$ cat src/rtl/alu_issue_unit_if.sv
// alu_issue_unit_if
//   Bundles the three buses that connect the ALU issue unit to the rest of
//   the pipeline:
//     - instruction side : instrValid/instrReady handshake, instruction, rs1Data, rs2Data
//     - ALU side         : aluOperation, aluOperand1, aluOperand2 out; aluResult in
//     - writeback side   : resultValid/resultReady handshake, resultData, rd,
//                          branchTaken, illegal
//   slave  : the issue unit's view
//   master : the surrounding pipeline (decode, ALU, writeback) view
interface alu_issue_unit_if;
  logic        instrValid;
  logic        instrReady;
  logic [31:0] instruction;
  logic [31:0] rs1Data;
  logic [31:0] rs2Data;
  logic [3:0]  aluOperation;
  logic [31:0] aluOperand1;
  logic [31:0] aluOperand2;
  logic [31:0] aluResult;
  logic        resultValid;
  logic        resultReady;
  logic [31:0] resultData;
  logic [4:0]  rd;
  logic        branchTaken;
  logic        illegal;

  modport slave (
    input  instrValid, instruction, rs1Data, rs2Data, aluResult, resultReady,
    output instrReady, aluOperation, aluOperand1, aluOperand2,
           resultValid, resultData, rd, branchTaken, illegal
  );

  modport master (
    output instrValid, instruction, rs1Data, rs2Data, aluResult, resultReady,
    input  instrReady, aluOperation, aluOperand1, aluOperand2,
           resultValid, resultData, rd, branchTaken, illegal
  );
endinterface

$ cat src/rtl/alu_issue_unit.sv
// alu_issue_unit
//   Accepts one RV32 instruction plus register operands, translates it into a
//   4-bit ALU operation, drives the ALU for one execute cycle, captures the
//   result and hands it (with a branch decision) to writeback.
//   Ports:
//     clk   : rising-edge clock
//     reset : synchronous, active-low reset
//     bus   : alu_issue_unit_if.slave (instruction, ALU and writeback buses)
//   Illegal encodings and divide-by-zero skip the execute cycle and go
//   straight to the result state with a fixed result.
module alu_issue_unit (
  input  logic             clk,
  input  logic             reset,
  alu_issue_unit_if.slave  bus
);

  localparam logic [3:0] OP_ADD  = 4'b0000;
  localparam logic [3:0] OP_SUB  = 4'b0001;
  localparam logic [3:0] OP_MUL  = 4'b0010;
  localparam logic [3:0] OP_DIV  = 4'b0011;
  localparam logic [3:0] OP_SLL  = 4'b0100;
  localparam logic [3:0] OP_SRA  = 4'b0101;
  localparam logic [3:0] OP_IDLE = 4'b1111;

  localparam logic [6:0] OPC_R   = 7'b0110011;
  localparam logic [6:0] OPC_I   = 7'b0010011;
  localparam logic [6:0] OPC_BR  = 7'b1100011;

  typedef enum logic [1:0] {
    ST_IDLE = 2'd0,
    ST_EXEC = 2'd1,
    ST_DONE = 2'd2
  } state_t;

  state_t      state_r;
  state_t      state_nx_s;

  // instruction fields
  logic [6:0]  opcode_s;
  logic [2:0]  funct3_s;
  logic [6:0]  funct7_s;
  logic        unused_fields_s;

  // decode results for the instruction currently presented
  logic [3:0]  dec_op_s;
  logic [31:0] dec_opnd2_s;
  logic [4:0]  dec_rd_s;
  logic        dec_beq_s;
  logic        dec_bne_s;
  logic        dec_ill_s;
  logic        dec_dz_s;

  // instruction captured at acceptance
  logic [3:0]  op_r;
  logic [31:0] opnd1_r;
  logic [31:0] opnd2_r;
  logic [4:0]  dest_r;
  logic        beq_r;
  logic        bne_r;

  // result returned to writeback
  logic [31:0] res_data_r;
  logic [4:0]  res_rd_r;
  logic        res_br_r;
  logic        res_ill_r;

  // state-derived outputs
  logic        instr_ready_s;
  logic        result_valid_s;
  logic [3:0]  alu_op_s;
  logic [31:0] alu_opnd1_s;
  logic [31:0] alu_opnd2_s;

  assign opcode_s = bus.instruction[6:0];
  assign funct3_s = bus.instruction[14:12];
  assign funct7_s = bus.instruction[31:25];
  // rs1 field is not needed: the register value arrives on rs1Data
  assign unused_fields_s = ^bus.instruction[19:15];

  // Instruction decode: ALU op, second operand, destination and bypass cases
  always_comb begin
    dec_op_s    = OP_IDLE;
    dec_opnd2_s = bus.rs2Data;
    dec_rd_s    = bus.instruction[11:7];
    dec_beq_s   = 1'b0;
    dec_bne_s   = 1'b0;
    dec_ill_s   = 1'b0;
    dec_dz_s    = 1'b0;
    case (opcode_s)
      OPC_R: begin
        case ({funct7_s, funct3_s})
          10'b0000000_000: dec_op_s = OP_ADD;
          10'b0100000_000: dec_op_s = OP_SUB;
          10'b0000001_000: dec_op_s = OP_MUL;
          10'b0000001_100: begin
            dec_op_s = OP_DIV;
            dec_dz_s = (bus.rs2Data == 32'd0);
          end
          10'b0000000_001: dec_op_s = OP_SLL;
          10'b0100000_101: dec_op_s = OP_SRA;
          default:         dec_ill_s = 1'b1;
        endcase
      end
      OPC_I: begin
        case (funct3_s)
          3'b000: begin
            dec_op_s    = OP_ADD;
            dec_opnd2_s = {{20{bus.instruction[31]}}, bus.instruction[31:20]};
          end
          3'b001: begin
            if (funct7_s == 7'b0000000) begin
              dec_op_s    = OP_SLL;
              dec_opnd2_s = {27'd0, bus.instruction[24:20]};
            end else begin
              dec_ill_s = 1'b1;
            end
          end
          3'b101: begin
            if (funct7_s == 7'b0100000) begin
              dec_op_s    = OP_SRA;
              dec_opnd2_s = {27'd0, bus.instruction[24:20]};
            end else begin
              dec_ill_s = 1'b1;
            end
          end
          default: dec_ill_s = 1'b1;
        endcase
      end
      OPC_BR: begin
        // branches compare via subtraction and never write a register
        dec_rd_s = 5'd0;
        case (funct3_s)
          3'b000: begin
            dec_op_s  = OP_SUB;
            dec_beq_s = 1'b1;
          end
          3'b001: begin
            dec_op_s  = OP_SUB;
            dec_bne_s = 1'b1;
          end
          default: dec_ill_s = 1'b1;
        endcase
      end
      default: dec_ill_s = 1'b1;
    endcase
  end

  // FSM state register
  always_ff @(posedge clk) begin
    if (!reset) begin
      state_r <= ST_IDLE;
    end else begin
      state_r <= state_nx_s;
    end
  end

  // FSM next-state logic
  always_comb begin
    state_nx_s = state_r;
    case (state_r)
      ST_IDLE: begin
        if (bus.instrValid) begin
          if (dec_ill_s || dec_dz_s) begin
            state_nx_s = ST_DONE;
          end else begin
            state_nx_s = ST_EXEC;
          end
        end else begin
          state_nx_s = ST_IDLE;
        end
      end
      ST_EXEC: state_nx_s = ST_DONE;
      ST_DONE: begin
        if (bus.resultReady) begin
          state_nx_s = ST_IDLE;
        end else begin
          state_nx_s = ST_DONE;
        end
      end
      default: state_nx_s = ST_IDLE;
    endcase
  end

  // FSM outputs: the ALU is only driven during the execute cycle
  always_comb begin
    instr_ready_s  = 1'b0;
    result_valid_s = 1'b0;
    alu_op_s       = OP_IDLE;
    alu_opnd1_s    = 32'd0;
    alu_opnd2_s    = 32'd0;
    case (state_r)
      ST_IDLE: instr_ready_s = 1'b1;
      ST_EXEC: begin
        alu_op_s    = op_r;
        alu_opnd1_s = opnd1_r;
        alu_opnd2_s = opnd2_r;
      end
      ST_DONE: result_valid_s = 1'b1;
      default: instr_ready_s = 1'b0;
    endcase
  end

  // Capture decoded instruction at acceptance so inputs may change afterwards
  always_ff @(posedge clk) begin
    if (!reset) begin
      op_r    <= OP_IDLE;
      opnd1_r <= 32'd0;
      opnd2_r <= 32'd0;
      dest_r  <= 5'd0;
      beq_r   <= 1'b0;
      bne_r   <= 1'b0;
    end else if ((state_r == ST_IDLE) && bus.instrValid) begin
      op_r    <= dec_op_s;
      opnd1_r <= bus.rs1Data;
      opnd2_r <= dec_opnd2_s;
      dest_r  <= dec_rd_s;
      beq_r   <= dec_beq_s;
      bne_r   <= dec_bne_s;
    end else begin
      op_r    <= op_r;
      opnd1_r <= opnd1_r;
      opnd2_r <= opnd2_r;
      dest_r  <= dest_r;
      beq_r   <= beq_r;
      bne_r   <= bne_r;
    end
  end

  // Result registers: loaded on entry to DONE, cleared on handoff to writeback
  always_ff @(posedge clk) begin
    if (!reset) begin
      res_data_r <= 32'd0;
      res_rd_r   <= 5'd0;
      res_br_r   <= 1'b0;
      res_ill_r  <= 1'b0;
    end else begin
      case (state_r)
        ST_IDLE: begin
          if (bus.instrValid && dec_ill_s) begin
            res_data_r <= 32'd0;
            res_rd_r   <= 5'd0;
            res_br_r   <= 1'b0;
            res_ill_r  <= 1'b1;
          end else if (bus.instrValid && dec_dz_s) begin
            res_data_r <= 32'hFFFF_FFFF;
            res_rd_r   <= dec_rd_s;
            res_br_r   <= 1'b0;
            res_ill_r  <= 1'b0;
          end else begin
            res_data_r <= res_data_r;
            res_rd_r   <= res_rd_r;
            res_br_r   <= res_br_r;
            res_ill_r  <= res_ill_r;
          end
        end
        ST_EXEC: begin
          // zero test is done locally on the sub result; no ALU flag is used
          res_data_r <= (beq_r || bne_r) ? 32'd0 : bus.aluResult;
          res_rd_r   <= dest_r;
          res_br_r   <= (beq_r && (bus.aluResult == 32'd0)) ||
                        (bne_r && (bus.aluResult != 32'd0));
          res_ill_r  <= 1'b0;
        end
        ST_DONE: begin
          if (bus.resultReady) begin
            res_data_r <= 32'd0;
            res_rd_r   <= 5'd0;
            res_br_r   <= 1'b0;
            res_ill_r  <= 1'b0;
          end else begin
            res_data_r <= res_data_r;
            res_rd_r   <= res_rd_r;
            res_br_r   <= res_br_r;
            res_ill_r  <= res_ill_r;
          end
        end
        default: begin
          res_data_r <= 32'd0;
          res_rd_r   <= 5'd0;
          res_br_r   <= 1'b0;
          res_ill_r  <= 1'b0;
        end
      endcase
    end
  end

  assign bus.instrReady   = instr_ready_s;
  assign bus.resultValid  = result_valid_s;
  assign bus.aluOperation = alu_op_s;
  assign bus.aluOperand1  = alu_opnd1_s;
  assign bus.aluOperand2  = alu_opnd2_s;
  assign bus.resultData   = res_data_r;
  assign bus.rd           = res_rd_r;
  assign bus.branchTaken  = res_br_r;
  assign bus.illegal      = res_ill_r;

endmodule
$ cat src/flat_wrapper.sv
// flat-port wrapper written by rule: the top's interface ports become plain ports
module alu_issue_unit_flat 
  (clk, reset, bus_instrValid, bus_instruction, bus_rs1Data, bus_rs2Data, bus_aluResult, bus_resultReady, bus_instrReady, bus_aluOperation, bus_aluOperand1, bus_aluOperand2, bus_resultValid, bus_resultData, bus_rd, bus_branchTaken, bus_illegal);
  alu_issue_unit_if bus_i ();
  input  logic clk;
  input  logic reset;
  input wire logic [$bits(bus_i.instrValid)-1:0] bus_instrValid;
  input wire logic [$bits(bus_i.instruction)-1:0] bus_instruction;
  input wire logic [$bits(bus_i.rs1Data)-1:0] bus_rs1Data;
  input wire logic [$bits(bus_i.rs2Data)-1:0] bus_rs2Data;
  input wire logic [$bits(bus_i.aluResult)-1:0] bus_aluResult;
  input wire logic [$bits(bus_i.resultReady)-1:0] bus_resultReady;
  output wire logic [$bits(bus_i.instrReady)-1:0] bus_instrReady;
  output wire logic [$bits(bus_i.aluOperation)-1:0] bus_aluOperation;
  output wire logic [$bits(bus_i.aluOperand1)-1:0] bus_aluOperand1;
  output wire logic [$bits(bus_i.aluOperand2)-1:0] bus_aluOperand2;
  output wire logic [$bits(bus_i.resultValid)-1:0] bus_resultValid;
  output wire logic [$bits(bus_i.resultData)-1:0] bus_resultData;
  output wire logic [$bits(bus_i.rd)-1:0] bus_rd;
  output wire logic [$bits(bus_i.branchTaken)-1:0] bus_branchTaken;
  output wire logic [$bits(bus_i.illegal)-1:0] bus_illegal;
  assign bus_i.instrValid = bus_instrValid;
  assign bus_i.instruction = bus_instruction;
  assign bus_i.rs1Data = bus_rs1Data;
  assign bus_i.rs2Data = bus_rs2Data;
  assign bus_i.aluResult = bus_aluResult;
  assign bus_i.resultReady = bus_resultReady;
  assign bus_instrReady = bus_i.instrReady;
  assign bus_aluOperation = bus_i.aluOperation;
  assign bus_aluOperand1 = bus_i.aluOperand1;
  assign bus_aluOperand2 = bus_i.aluOperand2;
  assign bus_resultValid = bus_i.resultValid;
  assign bus_resultData = bus_i.resultData;
  assign bus_rd = bus_i.rd;
  assign bus_branchTaken = bus_i.branchTaken;
  assign bus_illegal = bus_i.illegal;
  alu_issue_unit u_core (.clk(clk), .reset(reset), .bus(bus_i));
endmodule
$ cat config.mk
export PLATFORM = asap7
export DESIGN_NAME = alu_issue_unit_flat
export DESIGN_NICKNAME = d
export VERILOG_FILES = /design/src/rtl/alu_issue_unit_if.sv /design/src/rtl/alu_issue_unit.sv /design/src/flat_wrapper.sv
export SDC_FILE = /design/constraint.sdc
export NUM_CORES = 1
export LEC_CHECK = 0
export BUFFER_PORTS_ARGS = -buffer_cell BUFx4_ASAP7_75t_R
export CELL_PAD_IN_SITES_DETAIL_PLACEMENT = 1
export CELL_PAD_IN_SITES_GLOBAL_PLACEMENT = 1
export CORE_ASPECT_RATIO = 1.25
export CORE_UTILIZATION = 40
export CORNER = BC
export CTS_CLUSTER_SIZE = 40
export DETAILED_ROUTE_END_ITERATION = 10
export GPL_ROUTABILITY_DRIVEN = 1
export GPL_TIMING_DRIVEN = 0
export PLACE_DENSITY_LB_ADDON = 0.08
export SKIP_CTS_REPAIR_TIMING = 1
export SLEW_MARGIN = 20
export SYNTH_ARGS = -nofsm -noshare
export SYNTH_HDL_FRONTEND = slang
export SYNTH_SLANG_ARGS = --single-unit
$ cat constraint.sdc
# times in ps, capacitances in fF
create_clock -name clk -period 760 [get_ports clk]
set_clock_uncertainty 20 [all_clocks]
set_input_delay 76 -clock clk [delete_from_list [all_inputs] [get_ports clk]]
set_output_delay 76 -clock clk [all_outputs]
set_load 1 [all_outputs]
==> impl_metrics.ini, run 1 <==
[run_status]
outcome = complete, no violations

[sta]
period_minus_slack_ps = 342
finalHoldViolCount = 0
rsz0062_at_grt = false
finalSetupViolCount = 0
fin_crit_sh_pct = 44.9
maxSlewHeadroom_pct = 81.9
worst_pin_slew_ps = 58.0
fmax_ghz = 2.93
maxSlewViolCount = 0
finalSetupTns_ps = 0

[route]
drc_errors = 0
vias = 7532
dr.pass1.iters = 5
wl_per_cell_um = 2.40
routed_wl_um = 2520
ant_nets = 0
drt-initial-drc-count = 205
vias_per_cell = 7.18

[global_route]
grt_pass1_wl_um = 3830
top_usage_layer = M3
grt_usage_pct = 10.9
grt_remaining_overflow = 0
grt_max_degree = 17
grt_use_m2_pct = 20.1
m4_usage_pct = 4.53
grt_pass1_vias = 7577
grt_use_m3_pct = 23.9

[job]
maxCapViolations = 0

[power_and_ir_drop]
p_leak_nw = 75.5
p_per_area_mw_per_mm2 = 6040
max-vdd-ir-drop_mv = 2.23

[clock_tree]
cts_root_buf = BUFx4
tritoncts = done
clk_path_buf_depth = 2
cts_made_buffers = 17
cts_sinks = 116
ctsHtreeMaxLevel = 4
insertion_delay_ps = 61
clkTransAtPathRegs_ps = 12

[setup_path]
cp.arrival_ps = 246
worstSetupStartpointType = flop
worstSetupPathType = flop to output port
worst_ep_required_time_ps = 664
r2r_cells = 6
crit_path_end_kind = output port
crit_path_max_fanout = 10

[finish]
stdcell_count = 1049
insertedDiodeCount = 0
final_common_cell = BUFx4
n_fill_cell = 1510
seq_area_um2 = 33.8
syn_to_final_growth_pct = 39.0
layout-drive-gt1-share_pct = 51.1
nNetsFinal = 1048
fin_util_pct = 56.4
multi_input_area_um2 = 42.2
layout_common_cells = BUFx4 (234), DFFHQNx1 (116), OA211x2 (108)

[logic_synthesis]
syn_nets = 796
yosys_most_used_dff = DFFHQNx1
synth_warnings = 1
syn-cell-area_um2 = 85.5
async_flop_share_pct = 0
postSynthCellCount = 664
syn_avg_cell_area_um2 = 0.129
seq_area_frac_synth_pct = 39.6
ys_ff_latch = 116
synth.distinct_cells = 33

[min_path]
whs_path_depth = 2
worst_hold_path_type = input port to flop

[die]
rows = 60
initial_core_util_pct = 40.6
dieArea_um2 = 277
ios = 241
dieHeight_um = 18.3
core_um2 = 211
die_w_um = 15.1

[placement]
dpl.hpwl_um = 2010
placed_cells = 1017
port_buffers = 233
gp_congestion = 0.573
[critical path, cell delays in order (launching register included)]
cell,delay [ps]
DFFHQNx1,47
INVx1,28
NAND2x1,36
BUFx2,37
NOR2x1,12
BUFx4,20
[sequential cells by signal (all words and copies together), names as in the netlist]
signal	count
u_core.op_r	4
u_core.bus.illegal	1
u_core.beq_r	1
u_core.opnd1_r	32
u_core.state_r	2
u_core.dest_r	5
u_core.bus.rd	5
u_core.bne_r	1
u_core.bus.resultData	32
u_core.bus.branchTaken	1
u_core.opnd2_r	32
[power by group]
| group | internal [mW] | switching [mW] |
|---|---|---|
| logic | 0.0789 | 0.0555 |
| clock network | 0.209 | 0.108 |
| registers | 0.257 | 0.00886 |
| total | 0.545 | 0.173 |
[cells by family after synthesis]
family	count (synthesis)	synth area share, %
buffers and inverters	151	11.1
xor gates and xnor gates	2	0.375
AOI/OAI and AO/OA	212	29.3
DFF	116	39.6
and+or+nand+nor	183	19.6
[final timing paths]
check	startpoint	endpoint	slack, ps
setup / recovery	u_core.state_r[0]	bus_aluOperand1[23]	418
hold / removal	bus_rs1Data[10]	u_core.opnd1_r[10]	19
setup reg to reg	u_core.state_r[0]	u_core.opnd1_r[25]	528
hold reg to reg	u_core.op_r[1]	u_core.op_r[1]	28
[final cells by class]
cell class                 instances  share of cell area [%]
buffer                            61                    4.68
clock buffer                      26                    4.65
clock inverter                     6                   0.478
inverter                          90                    3.31
multi-input combinational        397                    35.5
sequential                       116                    28.5
tap                              120                    2.94
timing repair buffer             233                    20.0
[synthesized netlist by cell type (all sizes together) (8+ instances only)]
cell type	count	area share (%)
INV	90	4.6
OA21	8	0.95
BUF	61	6.5
AND3	36	3.7
AO21	45	4.6
DFFHQN	116	40
OA211	108	15
OR4	12	1.4
NAND2	52	5.4
NOR2	42	4.3
AND2	12	1.2
OR5	14	1.9
AO221	37	6.3
[stage by stage]
step / area [um2] / hold WS [ps] / setup slack (ps) / total power [mW]
2_1_floorplan: 85.5 / 24.8 / 454 / 0.354
3_3_place_gp: 113 / 26.1 / 421 / 0.404
3_5_place_dp: 113 / 26.8 / 420 / 0.406
4_1_cts: 119 / 17.0 / 416 / 0.720
5_1_grt: 119 / 14.7 / 405 / 0.734
6_report: 119 / 19.0 / 418 / 0.717
[per-layer routing]
metal  wire length, um  part of all wire [%]
M2                 830                    33
M3                1300                    52
M4                 242                   9.6
M5                 147                   5.8
M6                   0                     0
M7                   0                     0
(Power assumes the default switching activity.)
==> inputs of run 2 (changes only) <==
Settings changed: CORE_UTILIZATION 40 to 35.
Clock period 760 ps to 290 ps, I/O delays scaled along.
==> run 2 against run 1 <==
Effect of this change:
- first-iteration DRC count is 18% lower
- clock-buffer cell count is 1 lower
- setup slack worse by 400 ps
- non-clock buffer count is 212 higher
- register-to-register slack worse by 480 ps
- die area is 13% higher
- combinational power grew to 3.2 times the previous value
- utilization is 0.48 points lower
- largest cell class is now buffers
- largest power group unchanged
- highest routed layer unchanged
==> impl_metrics.ini, run 2 (synthesis results as in run 1) <==
[finish]
insertedDiodeCount = 0
nNetsFinal = 1260
stdcell_area_um2 = 135
n_fill_cell = 1788
syn_to_final_growth_pct = 57.4
layout-drive-gt1-share_pct = 60.4
final_common_cell = BUFx2
stdcell_count = 1269
layout_common_cells = BUFx2 (265), BUFx4 (234), DFFHQNx1 (116)
fin_util_pct = 55.9

[global_route]
grt_remaining_overflow = 0
grt_max_degree = 17
grt_pass1_wl_um = 3930
grt_pass1_vias = 7617
grt_usage_pct = 9.88

[min_path]
whs_path_depth = 5
min_from = bus_instrValid
worst_hold_path_type = input port to flop

[clock_tree]
cts_made_buffers = 17
tritoncts = done
ctsHtreeMaxLevel = 4
cts_sinks = 116
insertion_delay_ps = 62
clk_path_buf_depth = 2
clkTransAtPathRegs_ps = 11
cts_root_buf = BUFx4

[setup_path]
rrSetupSlack_ps = 43
crit_path_max_fanout = 10
slowest_stage = DFFHQNx1
worstSetupPathType = flop to output port
r2r_cells = 7
crit_path_end_kind = output port
worstSetupStartpoint = u_core.state_r[0]
worst_ep_required_time_ps = 241
max_stage_delay_ps = 49
crit_chain = INVx2 -> NAND2x2 -> BUFx2 -> NOR2x1 -> BUFx4
reg2reg_from = u_core.state_r[0]
cp.arrival_ps = 225
worstSetupStartpointType = flop

[die]
initial_core_util_pct = 35.5
core_um2 = 241
die_w_um = 16.0
ios = 241
dieHeight_um = 19.5
rows = 64
dieArea_um2 = 311

[sta]
finalHoldViolCount = 0
fin_crit_sh_pct = 94.4
fin_ws_ps = 16.3
maxSlewHeadroom_pct = 83.0
period_minus_slack_ps = 274
rsz0062_at_grt = false
fmax_ghz = 3.65
worst_pin_slew_ps = 54.5
maxSlewViolCount = 0
finalSetupViolCount = 0

[power_and_ir_drop]
p_leak_nw = 85.2
max-vdd-ir-drop_mv = 6.83
p_per_area_mw_per_mm2 = 14500
total_power_mw = 1.95

[placement]
dpl.hpwl_um = 2070
dp_slack_ps = -4.03
gp_congestion = 0.581
placed_cells = 1025
port_buffers = 233
placed_cell_area_um2 = 113

[route]
wl_per_cell_um = 2.27
routed_wl_um = 2880
vias_per_cell = 6.70
vias = 8508
ant_nets = 0
drc_errors = 0
wl_m2_um = 984
dr.pass1.iters = 4
wl_m4_um = 225
wl_m3_um = 1510
drt-initial-drc-count = 169

[job]
maxCapViolations = 0

[run_status]
outcome = complete, no violations
[run 2: final timing paths]
check	to
max reg2reg	u_core.opnd1_r[25]
min reg2reg	u_core.op_r[1]
min	u_core.bus.illegal
max	bus_aluOperand1[30]
[run 2: worst max-delay path: cells and delay by family (launching register included)]
| kind | cells | cell delay (ps) |
|---|---|---|
| DFF | 1 | 49 |
| and+or+nand+nor | 2 | 36 |
| buffers and inverters | 3 | 75 |
[run 2: power breakdown]
| group | switching [mW] | internal [mW] | total [mW] | leakage (nW) |
|---|---|---|---|---|
| sequential | 0.0237 | 0.672 | 0.696 | 18.5 |
| clock | 0.285 | 0.544 | 0.829 | 5.69 |
| combinational | 0.166 | 0.259 | 0.426 | 61.0 |
| total | 0.475 | 1.48 | 1.95 | 85.2 |
[run 2: cell type report]
cell class / instances / area [um2] / share of cell area (%)
inverters: 90 / 3.95 / 2.94
flip-flops and latches: 116 / 33.8 / 25.1
clock inverters: 7 / 0.598 / 0.444
well taps: 128 / 3.73 / 2.77
clock buffers: 25 / 5.45 / 4.05
repair buffers: 445 / 39.2 / 29.1
multi-input cells: 397 / 42.2 / 31.4
plain buffers: 61 / 5.57 / 4.14
[run 2: per-stage QoR]
stage / setup TNS [ps] / hold slack, ps
4_1_cts: -155 / -32.1
3_3_place_gp: -68.6 / 26.2
6_report: 0 / 1.69
3_5_place_dp: -100 / 27.1
2_1_floorplan: 0 / 20.1
5_1_grt: 0 / 0.0321
[run 2: per-layer routing]
| metal | up-vias | part of all wire [%] | global-route usage (%) |
|---|---|---|---|
| M1 | 3317 | - | - |
| M6 | 0 | 0 | 0 |
| M2 | 4464 | 34 | 18.8 |
| M7 | - | 0 | 0 |
| M3 | 574 | 52 | 21.0 |
| M5 | 0 | 5.7 | 4.45 |
| M4 | 153 | 7.8 | 3.78 |
==> inputs of run 3 (changes only) <==
Settings changed: HOLD_SLACK_MARGIN from default to 10.0.
==> run 3 against run 2 <==
Effect of this change:
- the run now ends with hold timing unresolved
- via count fell by 1.5%
- first-iteration DRC count rose by 34%
- sequential power barely moved
- sequential cell count did not move
- global-route usage did not move
- combinational power barely moved
- critical path type unchanged
==> impl_metrics.ini, run 3 (synthesis results as in run 1) <==
[route]
vias_per_cell = 6.61
dr.pass1.iters = 4
wl_m2_um = 993
vias = 8384
wl_per_cell_um = 2.26
wl_m3_um = 1500
drt-initial-drc-count = 227
drc_errors = 0
ant_nets = 0
routed_wl_um = 2870
wl_m4_um = 220

[placement]
placed_cell_area_um2 = 113
dpl.hpwl_um = 2070
gp_congestion = 0.581
port_buffers = 233
dp_slack_ps = -4.03

[global_route]
grt_pass1_vias = 7617
grt_remaining_overflow = 0
grt_pass1_wl_um = 3930
grt_usage_pct = 9.88
grt_max_degree = 17

[sta]
fin_ws_ps = 16.5
maxSlewHeadroom_pct = 82.9
whs_ps = -10.7
period_minus_slack_ps = 274
worst_pin_slew_ps = 54.8
finalHoldViolCount = 19
fin_crit_sh_pct = 94.3
finalSetupViolCount = 0
fmax_ghz = 3.66
maxSlewViolCount = 0
rsz0062_at_grt = false

[power_and_ir_drop]
p_leak_nw = 85.1
p_per_area_mw_per_mm2 = 14500
max-vdd-ir-drop_mv = 6.83
total_power_mw = 1.95

[finish]
nNetsFinal = 1260
layout_common_cells = BUFx2 (265), BUFx4 (234), DFFHQNx1 (116)
layout-drive-gt1-share_pct = 60.4
syn_to_final_growth_pct = 57.4
stdcell_area_um2 = 135
insertedDiodeCount = 0
final_common_cell = BUFx2

[clock_tree]
cts_root_buf = BUFx4
clkTransAtPathRegs_ps = 11
cts_sinks = 116
tritoncts = done
insertion_delay_ps = 62
cts_made_buffers = 17
clk_path_buf_depth = 2
ctsHtreeMaxLevel = 4

[min_path]
whs_path_depth = 4
min_from = bus_instrValid
worstHoldEndpoint = u_core.bus.illegal
worst_hold_path_type = input port to flop

[die]
die_w_um = 16.0
core_um2 = 241
dieArea_um2 = 311
ios = 241
initial_core_util_pct = 35.5
dieHeight_um = 19.5
rows = 64

[run_status]
violations = hold timing
outcome = complete, but fails checks

[setup_path]
rrSetupSlack_ps = 43
timing.rr.end = u_core.opnd1_r[25]
worstSetupPathType = flop to output port
r2r_cells = 7
worst_ep_required_time_ps = 241
worstSetupStartpointType = flop
crit_path_max_fanout = 10
reg2reg_from = u_core.state_r[0]
crit_path_end_kind = output port
cp.arrival_ps = 225

[job]
maxCapViolations = 0
[run 3: worst max path at each step]
stage                              from                         to  slack, ps  depth (start not counted)
detailed placement  bus_instruction[25]   u_core.bus.resultData[0]         -4                         10
global placement    bus_instruction[25]           u_core.bus.rd[3]         -3                         10
global route          u_core.state_r[1]        bus_aluOperand1[30]          6                          5
CTS                   u_core.state_r[0]        bus_aluOperand1[30]         -8                          5
floorplan           bus_instruction[29]  u_core.bus.resultData[11]         31                          9
finish                u_core.state_r[0]        bus_aluOperand1[30]         16                          5
[run 3: through the flow]
step                      utilization (%)  std cells  setup TNS (ps)
final                                55.9       1269               0
after global routing                 55.9       1269               0
after CTS                            49.5       1057            -155
after detailed placement             46.9       1025            -100
after global placement               46.9       1025           -68.6
after floorplan                         -        664               0
[run 3: cell type report]
| class | instances | area (um2) |
|---|---|---|
| fill | 1791 | 106 |
| multi-input combinational | 397 | 42.2 |
| timing repair buffer | 445 | 39.2 |
| sequential | 116 | 33.8 |
| buffer | 61 | 5.57 |
| clock buffer | 25 | 5.45 |
| inverter | 90 | 3.95 |
| tap | 128 | 3.73 |
| clock inverter | 7 | 0.598 |
[run 3: worst max-delay path: stages (launching register included)]
cell	delay [ps]
DFFHQNx1	49
INVx2	21
NAND2x2	22
BUFx2	34
NOR2x1	13
BUFx4	21
[run 3: where the power goes]
group / total, mW / internal, mW / leakage [nW] / switching [mW]
registers: 0.696 / 0.672 / 18.5 / 0.0239
logic: 0.426 / 0.259 / 60.9 / 0.167
clock network: 0.829 / 0.544 / 5.69 / 0.285
total: 1.95 / 1.48 / 85.1 / 0.476
[run 3: per-layer routing]
metal  track usage, %  part of all wire (%)
M7                  0                     0
M2               18.8                    35
M5               4.45                   5.4
M6                  0                     0
M3               21.0                    52
M4               3.78                   7.7
